--- config.mk ---
export PLATFORM = asap7
export DESIGN_NAME = mdu_iterative
export DESIGN_NICKNAME = d
export VERILOG_FILES = /design/src/rtl/mdu_iterative.sv
export SDC_FILE = /design/constraint.sdc
export NUM_CORES = 1
export LEC_CHECK = 0
export BUFFER_PORTS_ARGS = -buffer_cell BUFx2_ASAP7_75t_R
export CAP_MARGIN = 40
export CORE_MARGIN = 2.5
export CORE_UTILIZATION = 25
export CORNER = TC
export DETAILED_ROUTE_END_ITERATION = 7
export GPL_TIMING_DRIVEN = 0
export PLACE_DENSITY = 0.47
export SLEW_MARGIN = 40
export SYNTH_ARGS = -nofsm -noshare
export SYNTH_HDL_FRONTEND = slang
export SYNTH_SLANG_ARGS = --single-unit
--- constraint.sdc ---
# times in ps, capacitances in fF
create_clock -name clock -period 1290 [get_ports clock]
set_clock_uncertainty 15 [all_clocks]
set_input_delay 129 -clock clock [delete_from_list [all_inputs] [get_ports clock]]
set_output_delay 129 -clock clock [all_outputs]
set_load 2 [all_outputs]
--- src/rtl/mdu_iterative.sv ---
// Iterative RV32M multiply/divide unit. One result bit per clock (radix-2):
// shift-add for multiplies, restoring shift-subtract for divides. Operands
// are converted to magnitudes, the core works unsigned, and the sign is
// re-applied once at the end.
module mdu_iterative #(
  parameter int XLEN   = 32,
  parameter int CYCLES = 34
) (
  input  logic            clock,
  input  logic            nReset,
  input  logic            start,
  input  logic            kill,
  input  logic [2:0]      op,
  input  logic [XLEN-1:0] in1,
  input  logic [XLEN-1:0] in2,
  output logic            busy,
  output logic            done,
  output logic [XLEN-1:0] result
);

  localparam logic [2:0] S_IDLE  = 3'd0;
  localparam logic [2:0] S_SETUP = 3'd1;
  localparam logic [2:0] S_CALC  = 3'd2;
  localparam logic [2:0] S_FIX   = 3'd3;
  localparam logic [2:0] S_DONE  = 3'd4;

  localparam logic [2:0] OP_MUL    = 3'b000;
  localparam logic [2:0] OP_MULH   = 3'b001;
  localparam logic [2:0] OP_MULHSU = 3'b010;
  localparam logic [2:0] OP_MULHU  = 3'b011;
  localparam logic [2:0] OP_DIV    = 3'b100;
  localparam logic [2:0] OP_DIVU   = 3'b101;
  localparam logic [2:0] OP_REM    = 3'b110;
  localparam logic [2:0] OP_REMU   = 3'b111;

  // The SETUP edge already performs the first iteration, so CALC covers
  // counter values 1..LAST_CNT; this keeps start-to-done at CYCLES edges.
  localparam logic [4:0] LAST_CNT = 5'(CYCLES - 3);

  function automatic logic [XLEN-1:0] cond_neg(input logic [XLEN-1:0] v, input logic n);
    return n ? (-v) : v;
  endfunction

  function automatic logic [2*XLEN-1:0] cond_neg2(input logic [2*XLEN-1:0] v, input logic n);
    return n ? (-v) : v;
  endfunction

  logic [2:0]      state_q, state_d;
  logic [4:0]      cnt_q, cnt_d;
  logic [2:0]      op_q;
  logic [XLEN-1:0] a_q, b_q;
  logic            sign_q, sign_d;
  logic [XLEN-1:0] hi_q, lo_q, hi_d, lo_d;
  logic [XLEN-1:0] result_q, result_d;

  logic            is_div, a_signed, b_signed, s1, s2;
  logic [XLEN-1:0] mag_a, mag_b;
  logic [XLEN-1:0] step_hi, step_lo;
  logic [XLEN:0]   sum, sh;
  logic            ge;
  logic [2*XLEN-1:0] prod_fix;
  logic [XLEN-1:0] sel;

  // Operand decode and magnitudes; 0x80000000 negates to itself, read unsigned.
  always_comb begin
    is_div   = op_q[2];
    a_signed = (op_q == OP_MULH) || (op_q == OP_MULHSU) || (op_q == OP_DIV) || (op_q == OP_REM);
    b_signed = (op_q == OP_MULH) || (op_q == OP_DIV) || (op_q == OP_REM);
    s1       = a_signed & a_q[XLEN-1];
    s2       = b_signed & b_q[XLEN-1];
    mag_a    = cond_neg(a_q, s1);
    mag_b    = cond_neg(b_q, s2);
    sign_d   = (op_q == OP_REM || op_q == OP_REMU) ? s1 : (s1 ^ s2);
  end

  // One radix-2 step; SETUP feeds it a freshly initialised accumulator.
  always_comb begin
    step_hi = hi_q;
    step_lo = lo_q;
    if (state_q == S_SETUP) begin
      step_hi = '0;
      step_lo = is_div ? mag_a : mag_b;
    end
    sum = {1'b0, step_hi} + (step_lo[0] ? {1'b0, mag_a} : '0);
    sh  = {step_hi, step_lo[XLEN-1]};
    ge  = (sh >= {1'b0, mag_b});
    if (is_div) begin
      hi_d = ge ? (sh[XLEN-1:0] - mag_b) : sh[XLEN-1:0];
      lo_d = {step_lo[XLEN-2:0], ge};
    end else begin
      hi_d = sum[XLEN:1];
      lo_d = {sum[0], step_lo[XLEN-1:1]};
    end
  end

  // Sign fix-up and result selection; DIV by zero stays all ones.
  always_comb begin
    prod_fix = cond_neg2({hi_q, lo_q}, sign_q);
    case (op_q)
      OP_MUL:                         sel = prod_fix[XLEN-1:0];
      OP_MULH, OP_MULHSU, OP_MULHU:   sel = prod_fix[2*XLEN-1:XLEN];
      OP_DIV:                         sel = (b_q == '0) ? '1 : cond_neg(lo_q, sign_q);
      OP_DIVU:                        sel = lo_q;
      OP_REM:                         sel = cond_neg(hi_q, sign_q);
      default:                        sel = hi_q;
    endcase
  end

  // Sequencer: next state, iteration counter and result capture.
  always_comb begin
    state_d  = state_q;
    cnt_d    = cnt_q;
    result_d = result_q;
    case (state_q)
      S_IDLE:  if (start && !kill) state_d = S_SETUP;
      S_SETUP: begin
        cnt_d   = 5'd1;
        state_d = kill ? S_IDLE : S_CALC;
      end
      S_CALC: begin
        cnt_d = cnt_q + 5'd1;
        if (kill)                   state_d = S_IDLE;
        else if (cnt_q == LAST_CNT) state_d = S_FIX;
      end
      S_FIX: begin
        if (kill) state_d = S_IDLE;
        else begin
          state_d  = S_DONE;
          result_d = sel;
        end
      end
      default: state_d = S_IDLE;
    endcase
  end

  // State and datapath registers.
  always_ff @(posedge clock or negedge nReset) begin
    if (!nReset) begin
      state_q  <= S_IDLE;
      cnt_q    <= '0;
      op_q     <= '0;
      a_q      <= '0;
      b_q      <= '0;
      sign_q   <= 1'b0;
      hi_q     <= '0;
      lo_q     <= '0;
      result_q <= '0;
    end else begin
      state_q  <= state_d;
      cnt_q    <= cnt_d;
      result_q <= result_d;
      if (state_q == S_IDLE && start && !kill) begin
        op_q  <= op;
        a_q   <= in1;
        b_q   <= in2;
        cnt_q <= '0;
      end
      if (state_q == S_SETUP) sign_q <= sign_d;
      if (state_q == S_SETUP || state_q == S_CALC) begin
        hi_q <= hi_d;
        lo_q <= lo_d;
      end
    end
  end

  assign busy   = (state_q != S_IDLE);
  assign done   = (state_q == S_DONE);
  assign result = result_q;

endmodule

Yosys cells after proc, flatten, opt, wreduce, memory -nomap -nowiden
Index checks and enable logic that the tools add are counted.
{ "op_classes": {"n_shift": 0, "addsub": 8, "eq_ne": 14, "div_mod_pow": 0, "mux": 23, "n_reduce_logical": 19, "mul": 0, "n_lt_le_gt_ge": 1, "n_bitwise": 4} }
{ "ops": {"columns": ["cell", "n"], "rows": [
  ["$mux 32", 12],
  ["$pmux 32 s5", 1],
  ["$neg 32->32", 4],
  ["$mux 64", 1],
  ["$neg 64->64", 1],
  ["$add 32x32->33", 1],
  ["$ge 33x32->1", 1],
  ["$logic_not 32->1", 1],
  ["$sub 32x32->32", 1],
  ["$eq 3x3->1 const B", 5],
  ["$eq 3x2->1 const B", 4],
  ["$mux 3", 4],
  ["$pmux 3 s4", 1],
  ["$pmux 5 s2", 1],
  ["$logic_or 1x1->1", 7],
  ["$eq 3x1->1 const B", 2],
  ["$logic_not 3->1", 2],
  ["$reduce_bool 3->1", 2],
  ["$add 5x1->5 const B", 1],
  ["$eq 5x5->1 const B", 1],
  ["$mux 5", 1],
  ["$reduce_and 2->1", 2],
  ["$logic_and 1x1->1", 3],
  ["$ne 3x3->1 const B", 1],
  ["other kinds (8)", 9]
]} }
{ "word_totals": {"ff_bits": 172, "out_inout_bits": 34, "n_memories": 0, "word_cells": 78, "latchBits": 0, "rom_bits": 0, "ram_bits": 0, "input_bits": 71} }

Logic depth before layout (Yosys ltp)
Gate-level depths: netlist of the first run.
{ "logic_depth": {"depth_word": 11, "mapped_depth": 21, "ltp_nobuf": 19} }

Least setup slack after synthesis of the first run
OpenSTA, ideal clock, no wires.
{ "synth_path": {"path_type": "register to register", "from": "register state_q[1]", "to": "register hi_q[29]", "t_required_ps": 1256.0, "period_less_slack_ps": 699.8, "arrival_time_ps": 665.8, "stages_incl_launch_ff": 22, "path_slack_ps": 590.2, "cell_sequence": "DFFASRHQNx1 > BUFx2 > AND2x2 > AND2x2 > BUFx2 > AO21x1 > BUFx2 > BUFx2 > BUFx2 > AND2x2 > FAx1 > OA22x2 > OA22x2 > MAJx2 > OA21x2 > OA22x2 > OA211x2 > OA21x2 > OA21x2 > XOR2x2 > NAND2x1 > AO31x2"} }
{ "synth_between": {"elab_chain_len": 5, "word_cells_on_any_way": 11, "cone_classes": "add/sub: 2; order compare: 1; eq/ne: 2; mux: 5; reduce/logical: 1"} }
{ "synth_rtl": {"columns": ["item", "line", "rtl"], "rows": [
  ["start: declaration", "48", "logic [2:0] state_q, state_d;"],
  ["start signal: assignment", "149", "state_q <= state_d;"],
  ["$eq 3x1->1", "80, 159", null],
  ["$mux 32", "80", "if (state_q == S_SETUP) begin"],
  ["$mux 32, or another cell as far along", "84", "sum = {1'b0, step_hi} + (step_lo[0] ? {1'b0, mag_a} : '0);"],
  ["$add 32x32->33 / $mux 32 (equally long branches)", "84, 88", null],
  ["$mux 32", "87", "if (is_div) begin"],
  ["end signal: assignment", "160", "hi_q <= hi_d;"],
  ["end: declaration", "53", "logic [XLEN-1:0] hi_q, lo_q, hi_d, lo_d;"]
]} }
Parallel ways exist; a longest one is shown, timed or not.
A chain may end at the register's enable or synchronous reset.

Final worst setup path of the first run
{ "layout_path": {"from": "register state_q[0]", "to": "register hi_q[27]"} }
The elaborated chain is that of the path after synthesis.

==> metrics.md, run 1 <==
| Metric | Value |
|---|---|
| Crit Path Category | register to register |
| Area Overhead vs Synth | 11.3% |
| Largest net degree at the start of global routing | between 50 and 60 |
| Status | finished, final reports clean |
| Mean Syn Cell Area | ~0.12 um^2 |
| Synth top area cells | DFFASRHQNx1 (21%), XNOR2x2 (9.9%), AO21x1 (7.9%) |
| Gpl congestion | between 0.6 and 0.7 |
| Setup crit end kind | register |
| # clock sinks | 172 |
| Final core utilization | between 20% and 30% |
| Power per cell area | ~5700 nW/um^2 |
| Worst path most repeated cell | BUFx2 |
| Drt first pass iters | 4 |
| Port Buffer Count | between 100 and 150 |
| First DRT Iteration DRCs | between 600 and 700 |
| Worst-path maximum fanout | 10 |
| CP required | about 1300 ps |
| Die Span X | ~40 um |
| Count leader, synth | AO21x1 |
| Hpwl dp | just under 10 mm |
| Synth area leader | DFFASRHQNx1 |
| Fin. max-slew vios | 0 |
| Initial Util | about a quarter |
| Die Footprint | about 1600 um^2 |
| P_leak | approximately 250 nW |
| Grt total ovfl | 0 |
| Min Hold Slack | about 26 ps |
| Hold_buf cts | 0 |
| Per-cell routed wire length | roughly 3.9 um |
| Setup TNS | 0 ps |
| Core area | 1210 um^2 |
| CP top delay family | compound AO/OA/AOI/OAI gates |
| Routed Antenna Nets | 0 |
| Arrival time of the worst setup path | 919 ps |
| Vias in the first global route | between 20k and 25k |
| Unrepaired setup endpoints after global routing | no |
| H-tree levels | 4 |
| Area share of the largest cell type after synthesis | 21.3% |
| Post CTS Setup Buffer Count | 0 |
| Yosys warnings | 1 |
| First-pass GRT wire length | around 16 mm |
| Worst-path cell chain | BUFx2, INVx1, AND2x2, BUFx2, AO21x1, BUFx2, BUFx2, BUFx2, AND2x2, FAx1, OA22x2, OA22x2, MAJx2, OA21x2, OA22x2, OA211x2, OA21x2, XNOR2x2, OA21x2, OA21x2, AO21x2 |
| Synth top cells by count | AO21x1 (278), XNOR2x2 (190), BUFx2 (179) |
| Total Routing Usage GR | around 8.6% |
| CP max-delay cell | DFFASRHQNx1 |
| Final Hold Fails | 0 |
| Yosys cell types | 49 |
| Post-synthesis sequential area ratio | 21.3% |
| Final period util | 67.5% |
| Fin crit period | around 870 ps |
| Fraction of registers with async set/reset | between 90% and 100% |
| Worst-margin pin slew | about 160 ps |
| # IOs | around 110 |
| Final #Nets | roughly 2.8k |
| Startpoint types | register |
| Clk Latency, worst-skew pair | between 90 and 100 ps |
| CTS tree | built |
| # fillers | ~5.7k |
| Ys flop type | DFFASRHQNx1 |
| Row count | 128 |
| Max Cap Viol | 0 |
| Yosys reg bits | 172 |
| Vias | 26.9k |
| Post-synth design cell area | roughly 310 um^2 |
| Post-Route WL | roughly 12 mm |
| VDD IR-drop max | between 0.001 and 0.0015 V |
| Final Setup Violations | 0 |
| Total CTS buffers | 17 |
| Vias/cell | 8.67 |
| CTS resizes | 0 |
| Hold Path Class | primary input to async pin |
| Synth Instances | about 2.5k |
| Drc violations | 0 |
| WP buf/inv | 6 |
| CP max stage delay | around 57 ps |
| Fraction of layout cells with a size suffix above 1 | between 40 and 50% |
| Max frequency | 1150 MHz |
| Die height | around 40 um |
| Clk buf depth | 2 |
| Clk root buf | BUFx8 |
| Slew Limit Headroom | between 50% and 60% |
| Worst-path clk slew | 15 ps |
| Ant diodes | 0 |
-- per-stage QoR --
step / std cells / setup WS [ps] / power [mW] / instance area, um^2
3_5_place_dp: 3075 / 447 / 1.74 / 332
6_report: 3107 / 420 / 1.95 / 341
4_1_cts: 3107 / 436 / 1.93 / 341
5_1_grt: 3107 / 413 / 2.00 / 341
2_1_floorplan: 2647 / 590 / 1.49 / 314
3_3_place_gp: 3072 / 442 / 1.74 / 331
-- cell usage in the layout, fill, tap and decap left out, types with 10 or more instances in the layout --
cell type / count
AO31x2: 14
AOI21x1: 34
OA22x2: 14
INVx1: 153
OR5x1: 13
NAND2x1: 129
BUFx2: 282
AND3x1: 109
OA211x2: 111
AOI211x1: 29
OAI22x1: 10
MAJx2: 54
DFFASRHQNx1: 172
AO32x1: 24
XOR2x2: 47
AOI22x1: 10
OR4x1: 41
XNOR2x2: 190
TIEHIx1: 172
AND5x1: 33
OA31x2: 20
OAI21x1: 59
OR3x1: 95
AND2x2: 171
OA21x2: 143
NOR2x1: 111
AO221x1: 32
AND4x1: 57
AO21x1: 278
BUFx16f: 16
OR2x2: 51
NOR3x1: 13
-- logic make-up (layout without fill, tap and decap cells) --
kind of cell               after synthesis  after routing  share of synthesized area (%)
other                                    1            172                         0.0143
adders and majority gates               56             56                           2.45
xor gates and xnor gates               246            246                           12.9
buffers and inverters                  346            485                           7.02
AOI/OAI and AO/OA                      817            817                           30.9
DFF                                    172            172                           21.3
and+or+nand+nor                        838            838                           25.5
-- power breakdown --
group          switching [mW]  internal [mW]  leakage, nW
registers              0.0706          0.229         30.0
logic                   0.749          0.712          211
clock network          0.0805          0.104         11.1
total                   0.900           1.04          252
-- registers in the layout, indices dropped and copies added (netlist names) --
| name | count |
|---|---|
| sign_q | 1 |
| hi_q | 32 |
| result | 32 |
| b_q | 32 |
| cnt_q | 5 |
| lo_q | 32 |
| op_q | 3 |
| state_q | 3 |
| a_q | 32 |
-- layer usage --
layer	routed length [um]	share of wire, %	track usage (%)	up-vias
M7	0	0	0	-
M5	276	2.3	1.60	8
M2	4980	42	20.6	15600
M4	1280	11	3.54	157
M1	-	-	-	9331
M6	2	0.017	0	2
M3	5440	45	16.3	1804
-- final cells by class --
| cell class | instances | area [um^2] | area share [%] |
|---|---|---|---|
| Timing Repair Buffer | 107 | 9.00 | 2.64 |
| Sequential cell | 172 | 65.2 | 19.1 |
| Tie cell | 172 | 7.52 | 2.21 |
| Multi-Input combinational cell | 1957 | 220 | 64.4 |
| Tap cell | 321 | 9.36 | 2.75 |
| Buffer | 192 | 14.7 | 4.32 |
| Inverter | 154 | 6.75 | 1.98 |
| Clock inverter | 12 | 2.78 | 0.817 |
| Clock buffer | 20 | 5.92 | 1.74 |
-- path summary, 6_finish.rpt --
kind / from / end / slack, ps / cells after the start
worst max-delay path: state_q[0] / hi_q[27] / 420 / 21
worst min-delay path: nReset / result[20] / 26 / 1
worst max register to register: state_q[0] / hi_q[27] / 420 / 21
worst min register to register: result[15] / result[15] / 42 / 1
max in group asynchronous: nReset / a_q[0] / 1022 / 4
min in group clock: in1[3] / a_q[3] / 39 / 2
-- worst register-to-register path, stage delays in order, from the launching register on --
cell,delay [ps]
DFFASRHQNx1,57
BUFx2,41
INVx1,57
AND2x2,44
BUFx2,49
AO21x1,51
BUFx2,52
BUFx2,49
BUFx2,50
AND2x2,34
FAx1,30
OA22x2,34
OA22x2,27
MAJx2,31
OA21x2,32
OA22x2,33
OA211x2,39
OA21x2,31
XNOR2x2,31
OA21x2,21
OA21x2,22
AO21x2,16
Power figures use the tool's default switching activity.
==> inputs of run 2 (changes only) <==
- PLACE_DENSITY: 0.47 -> 0.48
- clock period: 1290 -> 700 ps (I/O delays scaled with it)
==> metrics.md, run 2 (synthesis gave the netlist of run 1 again) <==
| Metric | Value |
|---|---|
| Hold path cells | 3 |
| Final period util | between 90% and 100% |
| Port Buffer Count | 104 |
| Hold EP | state_q[0] |
| Max Cap Viol | 0 |
| Worst-path clk slew | 16 ps |
| Die height | ~40 um |
| Net Sw Power | approximately 1.7 mW |
| Min Hold Slack | roughly 11 ps |
| Final Setup Violations | 0 |
| Initial Util | about a quarter |
| Worst-path maximum fanout | 9 |
| Vias in the first global route | around 23k |
| Fin. max-slew vios | 0 |
| Clk Latency, worst-skew pair | ~96 ps |
| P_leak | approximately 270 nW |
| Post-Route WL | between 10 and 15 mm |
| First-pass GRT wire length | 16.4 mm |
| Core area | ~1200 um^2 |
| Final Power | ~3.7 mW |
| Clk root buf | BUFx8 |
| Vias/cell | roughly 8.5 |
| Commonest non-fill, non-tap cell in the layout | BUFx2 |
| Largest net degree at the start of global routing | between 50 and 60 |
| Sequential share of power | approximately 15% |
| Final Hold Fails | 0 |
| Slew Limit Headroom | between 50 and 60% |
| Drc violations | 0 |
| M2 Wirelength | 5.02 mm |
| Row count | approximately 130 |
| Crit Path Category | register to register |
| Routed Antenna Nets | 0 |
| First DRT Iteration DRCs | 793 |
| Flop2flop setup slack | around 3.9 ps |
| Final Worst Setup Slack | approximately 3.9 ps |
| H-tree levels | 4 |
| CP required | ~760 ps |
| Fin crit period | 696 ps |
| DR WL M3 | around 5.5 mm |
| Cell Int Power | 2.00 mW |
| Post-route insts no fill | roughly 3.3k |
| Post-DP Area | roughly 330 um^2 |
| M4 routed WL | between 1 and 1.5 mm |
| Combinational Power Share | 76.0% |
| Gpl congestion | 0.643 |
| Hold Path Class | primary input to register |
| Clk pwr share | approximately 9.2% |
| VDD IR-drop max | 0.00244 V |
| Hpwl dp | just under 10 mm |
| Vias | ~28k |
| # IOs | roughly 110 |
| Reg-to-Reg Start | b_q[3] |
| Total CTS buffers | 17 |
| Final #Nets | roughly 3k |
| Design area | about 360 um^2 |
| CTS tree | built |
| Switching share of power | 45.8% |
| Grt total ovfl | 0 |
| Reg2reg end | hi_q[5] |
| Arrival time of the worst setup path | about 760 ps |
| Total Routing Usage GR | just under 9% |
| Commonest non-fill, non-tap cells in the layout | BUFx2 (369), AO21x1 (273), XNOR2x2 (190) |
| Ant diodes | 0 |
| Startpoint types | register |
| Max frequency | 1440 MHz |
| Drt first pass iters | 4 |
| Hold_sp | start |
| Die Span X | 40.0 um |
| Setup crit end kind | register |
| Per-cell routed wire length | between 3 and 4 um |
| Die Footprint | 1600 um^2 |
| DP Cell Count | a little over 3k |
| Status | finished, final reports clean |
| Fraction of layout cells with a size suffix above 1 | around 47% |
| Power per cell area | 10,300 nW/um^2 |
| Worst-margin pin slew | about 150 ps |
| Pre-CTS WS | -140 ps |
| R2R cell count | 17 |
| # clock sinks | between 150 and 200 |
| Area Overhead vs Synth | 17.1% |
| Clk buf depth | 2 |
run 2: what timing repair did:
item / 4_1_cts / 5_1_grt
hold buffers: 108 / 0
endpoints found under the hold margin: 98 / 0
setup buffers: 46 / 40
pin swaps: 26 / 31
gates resized for setup: 46 / 35
cloned: 1 / 1
endpoints found under the setup margin: 33 / 18
run 2: critical path, cell delays in order, from the launching register on:
cell and delay, ps:
DFFASRHQNx1 54, BUFx3 27, AND3x2 39, AND4x2 47, BUFx6f 24, AOI221x1 34, OA21x2 43, AO211x2 29
OR5x1 52, OR5x1 54, OR4x1 48, OA211x2 46, BUFx6f 22, BUFx6f 19, AO21x1 26, XNOR2x1 28
OA211x2 36, AO21x1 23
run 2: power groups by stage:
stage | Clock [mW] | Sequential [mW] | Combinational (mW)
after global placement | 0 | 0.557 | 2.65
after global routing | 0.355 | 0.552 | 2.88
after CTS | 0.345 | 0.543 | 2.72
after detailed placement | 0 | 0.555 | 2.66
after floorplan | 0 | 0.520 | 2.23
final | 0.340 | 0.546 | 2.80
run 2: per-stage QoR:
step                      setup TNS [ps]  utilization, %
after global placement             -2117            27.4
after global routing               -3.85            29.7
final                                  0            29.7
after CTS                              0            29.3
after detailed placement           -2058            27.5
after floorplan                        0               -
run 2: how the worst max path moves through the flow:
stage / from / to / slack, ps / cells past startpoint
2_1_floorplan: state_q[1] / hi_q[29] / 0.2 / 21
3_3_place_gp: state_q[0] / hi_q[27] / -142 / 21
3_5_place_dp: state_q[0] / hi_q[29] / -140 / 21
4_1_cts: a_q[4] / hi_q[28] / 0.1 / 19
5_1_grt: a_q[8] / hi_q[28] / -3 / 19
6_report: b_q[3] / hi_q[5] / 4 / 17
run 2: per-layer routing:
| layer | global-route usage (%) | share of wire (%) | up-vias |
|---|---|---|---|
| M5 | 1.79 | 2.4 | 12 |
| M4 | 2.88 | 11 | 180 |
| M7 | 0 | 0 | - |
| M3 | 16.3 | 45 | 1934 |
| M2 | 21.3 | 41 | 16100 |
| M6 | 0 | 0.25 | 0 |
| M1 | - | - | 9712 |
run 2: layout make-up:
type / instances / area, um^2
Multi-Input combinational cell: 1957 / 221
Clock buffer: 20 / 5.79
Timing Repair Buffer: 303 / 24.6
Inverter: 154 / 6.88
Fill cell: 5844 / 849
Buffer: 188 / 15.2
Tie cell: 172 / 7.52
Sequential cell: 172 / 65.2
Tap cell: 321 / 9.36
Clock inverter: 12 / 2.86
==> inputs of run 3 (changes only) <==
- ABC_AREA: unset -> 1
- HOLD_SLACK_MARGIN: unset -> 5.0
==> metrics.md, run 3 <==
| Metric | Value |
|---|---|
| Ant diodes | 0 |
| Post-synth design cell area | about 340 um^2 |
| CTS tree | built |
| Worst path most repeated cell | AOI21x1 |
| Yosys warnings | 1 |
| Die Footprint | 1760 um^2 |
| Post-synthesis sequential area ratio | 19.1% |
| Worst-path clk slew | around 16 ps |
| Clk root buf | BUFx8 |
| Drt first pass iters | 4 |
| CP required | 744 ps |
| # clock sinks | around 170 |
| Vias | 29.4k |
| Flop2flop setup slack | 19 ps |
| First DRT Iteration DRCs | 500 |
| Setup crit end kind | register |
| Vias/cell | around 7.4 |
| Clk buf depth | 2 |
| Synth Instances | 3,104 |
| Yosys reg bits | 172 |
| Die height | 41.9 um |
| Synth area leader | DFFASRHQNx1 |
| Max frequency | between 1000 and 1500 MHz |
| Area share of the largest cell type after synthesis | between 10% and 20% |
| Final Hold Fails | 0 |
| # fillers | roughly 6.6k |
| Synth top cells by count | INVx1 (436), NOR2x1 (411), NAND2x1 (387) |
| Startpoint types | register |
| Hpwl dp | approximately 10 mm |
| CP max-delay cell | DFFASRHQNx1 |
| Final period util | between 90% and 100% |
| Post-DP Area | 367 um^2 |
| Drc violations | 0 |
| Commonest non-fill, non-tap cells in the layout | BUFx2 (438), INVx1 (432), NOR2x1 (410) |
| Total CTS buffers | 17 |
| Hold Path Class | primary input to register |
| Status | finished, final reports clean |
| Synth top area cells | DFFASRHQNx1 (19%), NOR2x1 (11%), AOI21x1 (10%) |
| Clk Latency, worst-skew pair | between 100 and 150 ps |
| Worst-path cell chain | BUFx4f, INVx2, OAI21x1, NAND2x2, AOI21x1, BUFx6f, BUFx3, NOR2x1, INVx1, NAND2x1, NOR2x1, OAI21x1, AND2x2, AOI21x1, AOI21x1, OAI21x1, NAND3x2, NAND2x2, BUFx6f, AOI21x1, OAI21x1, AOI21x1 |
| Post-Route WL | approximately 12 mm |
| Ys flop type | DFFASRHQNx1 |
| Mean Syn Cell Area | approximately 0.11 um^2 |
| Arrival time of the worst setup path | roughly 730 ps |
| Largest net degree at the start of global routing | 57 |
| Post-route insts no fill | roughly 3.9k |
| First-pass GRT wire length | 17.0 mm |
| Setup TNS | 0 ps |
| Worst-path maximum fanout | 10 |
| Commonest non-fill, non-tap cell in the layout | BUFx2 |
| DP Cell Count | about 3.7k |
| Core area | 1340 um^2 |
| Per-cell routed wire length | approximately 3.1 um |
| Fraction of registers with async set/reset | 100% |
| Vias in the first global route | between 20k and 30k |
| Fin crit period | about 700 ps |
| Max Cap Viol | 0 |
| H-tree levels | 4 |
| Final Setup Violations | 0 |
| Routed Antenna Nets | 0 |
| Die Span X | roughly 42 um |
| Worst-margin pin slew | ~150 ps |
| Area Overhead vs Synth | 14.2% |
| Yosys cell types | 42 |
| Count leader, synth | INVx1 |
| Gpl congestion | around 0.64 |
| Total Routing Usage GR | 8.18% |
| Design area | approximately 390 um^2 |
| Crit Path Category | register to register |
| Grt total ovfl | 0 |
| Unrepaired setup endpoints after global routing | no |
| Initial Util | between 20% and 30% |
| Port Buffer Count | roughly 100 |
| Final core utilization | between 20% and 30% |
| Fraction of layout cells with a size suffix above 1 | between 20% and 30% |
| Fin. max-slew vios | 0 |
| Final #Nets | 3,666 |
| Row count | around 140 |
| CP max stage delay | slightly below 60 ps |
| # IOs | roughly 110 |
| Slew Limit Headroom | between 50% and 60% |
[run 3: path summary, 6_finish.rpt]
kind	start	endpoint	cells past startpoint
setup / recovery	op_q[1]	hi_q[17]	22
hold / removal	in1[14]	a_q[14]	4
setup reg to reg	op_q[1]	hi_q[17]	22
hold reg to reg	result[13]	result[13]	1
max in group asynchronous	nReset	b_q[1]	6
min in group asynchronous	nReset	b_q[29]	4
[run 3: logic make-up (layout without fill, tap and decap cells)]
group	after synthesis	count (layout)	share of synthesized area, %
simple gates	1180	1180	32.0
flops	172	172	19.1
buf+inv	608	939	9.52
xor+xnor	141	141	6.64
compound gates	994	994	32.3
other cells	1	172	0.0128
fa+ha+maj	8	8	0.351
[run 3: layer usage]
metal / routed length, um / vias to the layer above / GRT usage [%] / part of all wire, %
M4: 1100 / 126 / 2.22 / 9.0
M5: 189 / 6 / 1.12 / 1.6
M7: 2 / - / 0 / 0.016
M1: - / 10900 / - / -
M2: 5090 / 16700 / 19.9 / 42
M3: 5790 / 1595 / 16.3 / 48
M6: 4 / 2 / 0 / 0.033
[run 3: final cells by class]
cell class	instances	area [um^2]	share of cell area, %
repair buffers	299	23.2	5.96
multi-input cells	2323	243	62.5
clock buffers	20	5.66	1.45
clock inverters	12	1.91	0.491
tie cells	172	7.52	1.93
flip-flops and latches	172	65.2	16.8
plain buffers	168	13.1	3.37
inverters	440	19.4	4.98
well taps	338	9.86	2.53
[run 3: what timing repair did]
action	CTS	global route
setup buffers	1	7
endpoints found under the hold margin	119	0
resized for setup	0	8
hold buffers	184	0
endpoints found under the setup margin	28	29
pin swaps	1	5
[run 3: through the flow]
stage               setup WS, ps  hold WS, ps
finish                      19.2         11.2
floorplan                    129         33.8
global route                2.52         8.64
detailed placement          2.41         43.1
CTS                         9.07         5.23
global placement            2.20         42.5
[run 3: worst max-delay path: cells and delay by family, from the launching register on]
kind	cells	cell delay (ps)
AO/OA/AOI/OAI	9	184
buffers and inverters	6	170
flip-flops	1	58
AND/OR/NAND/NOR	7	183
Power of run 3 is left out: the tool's default activity adds up to more than one toggle a clock period on the data nets, which glitch-free logic cannot reach.
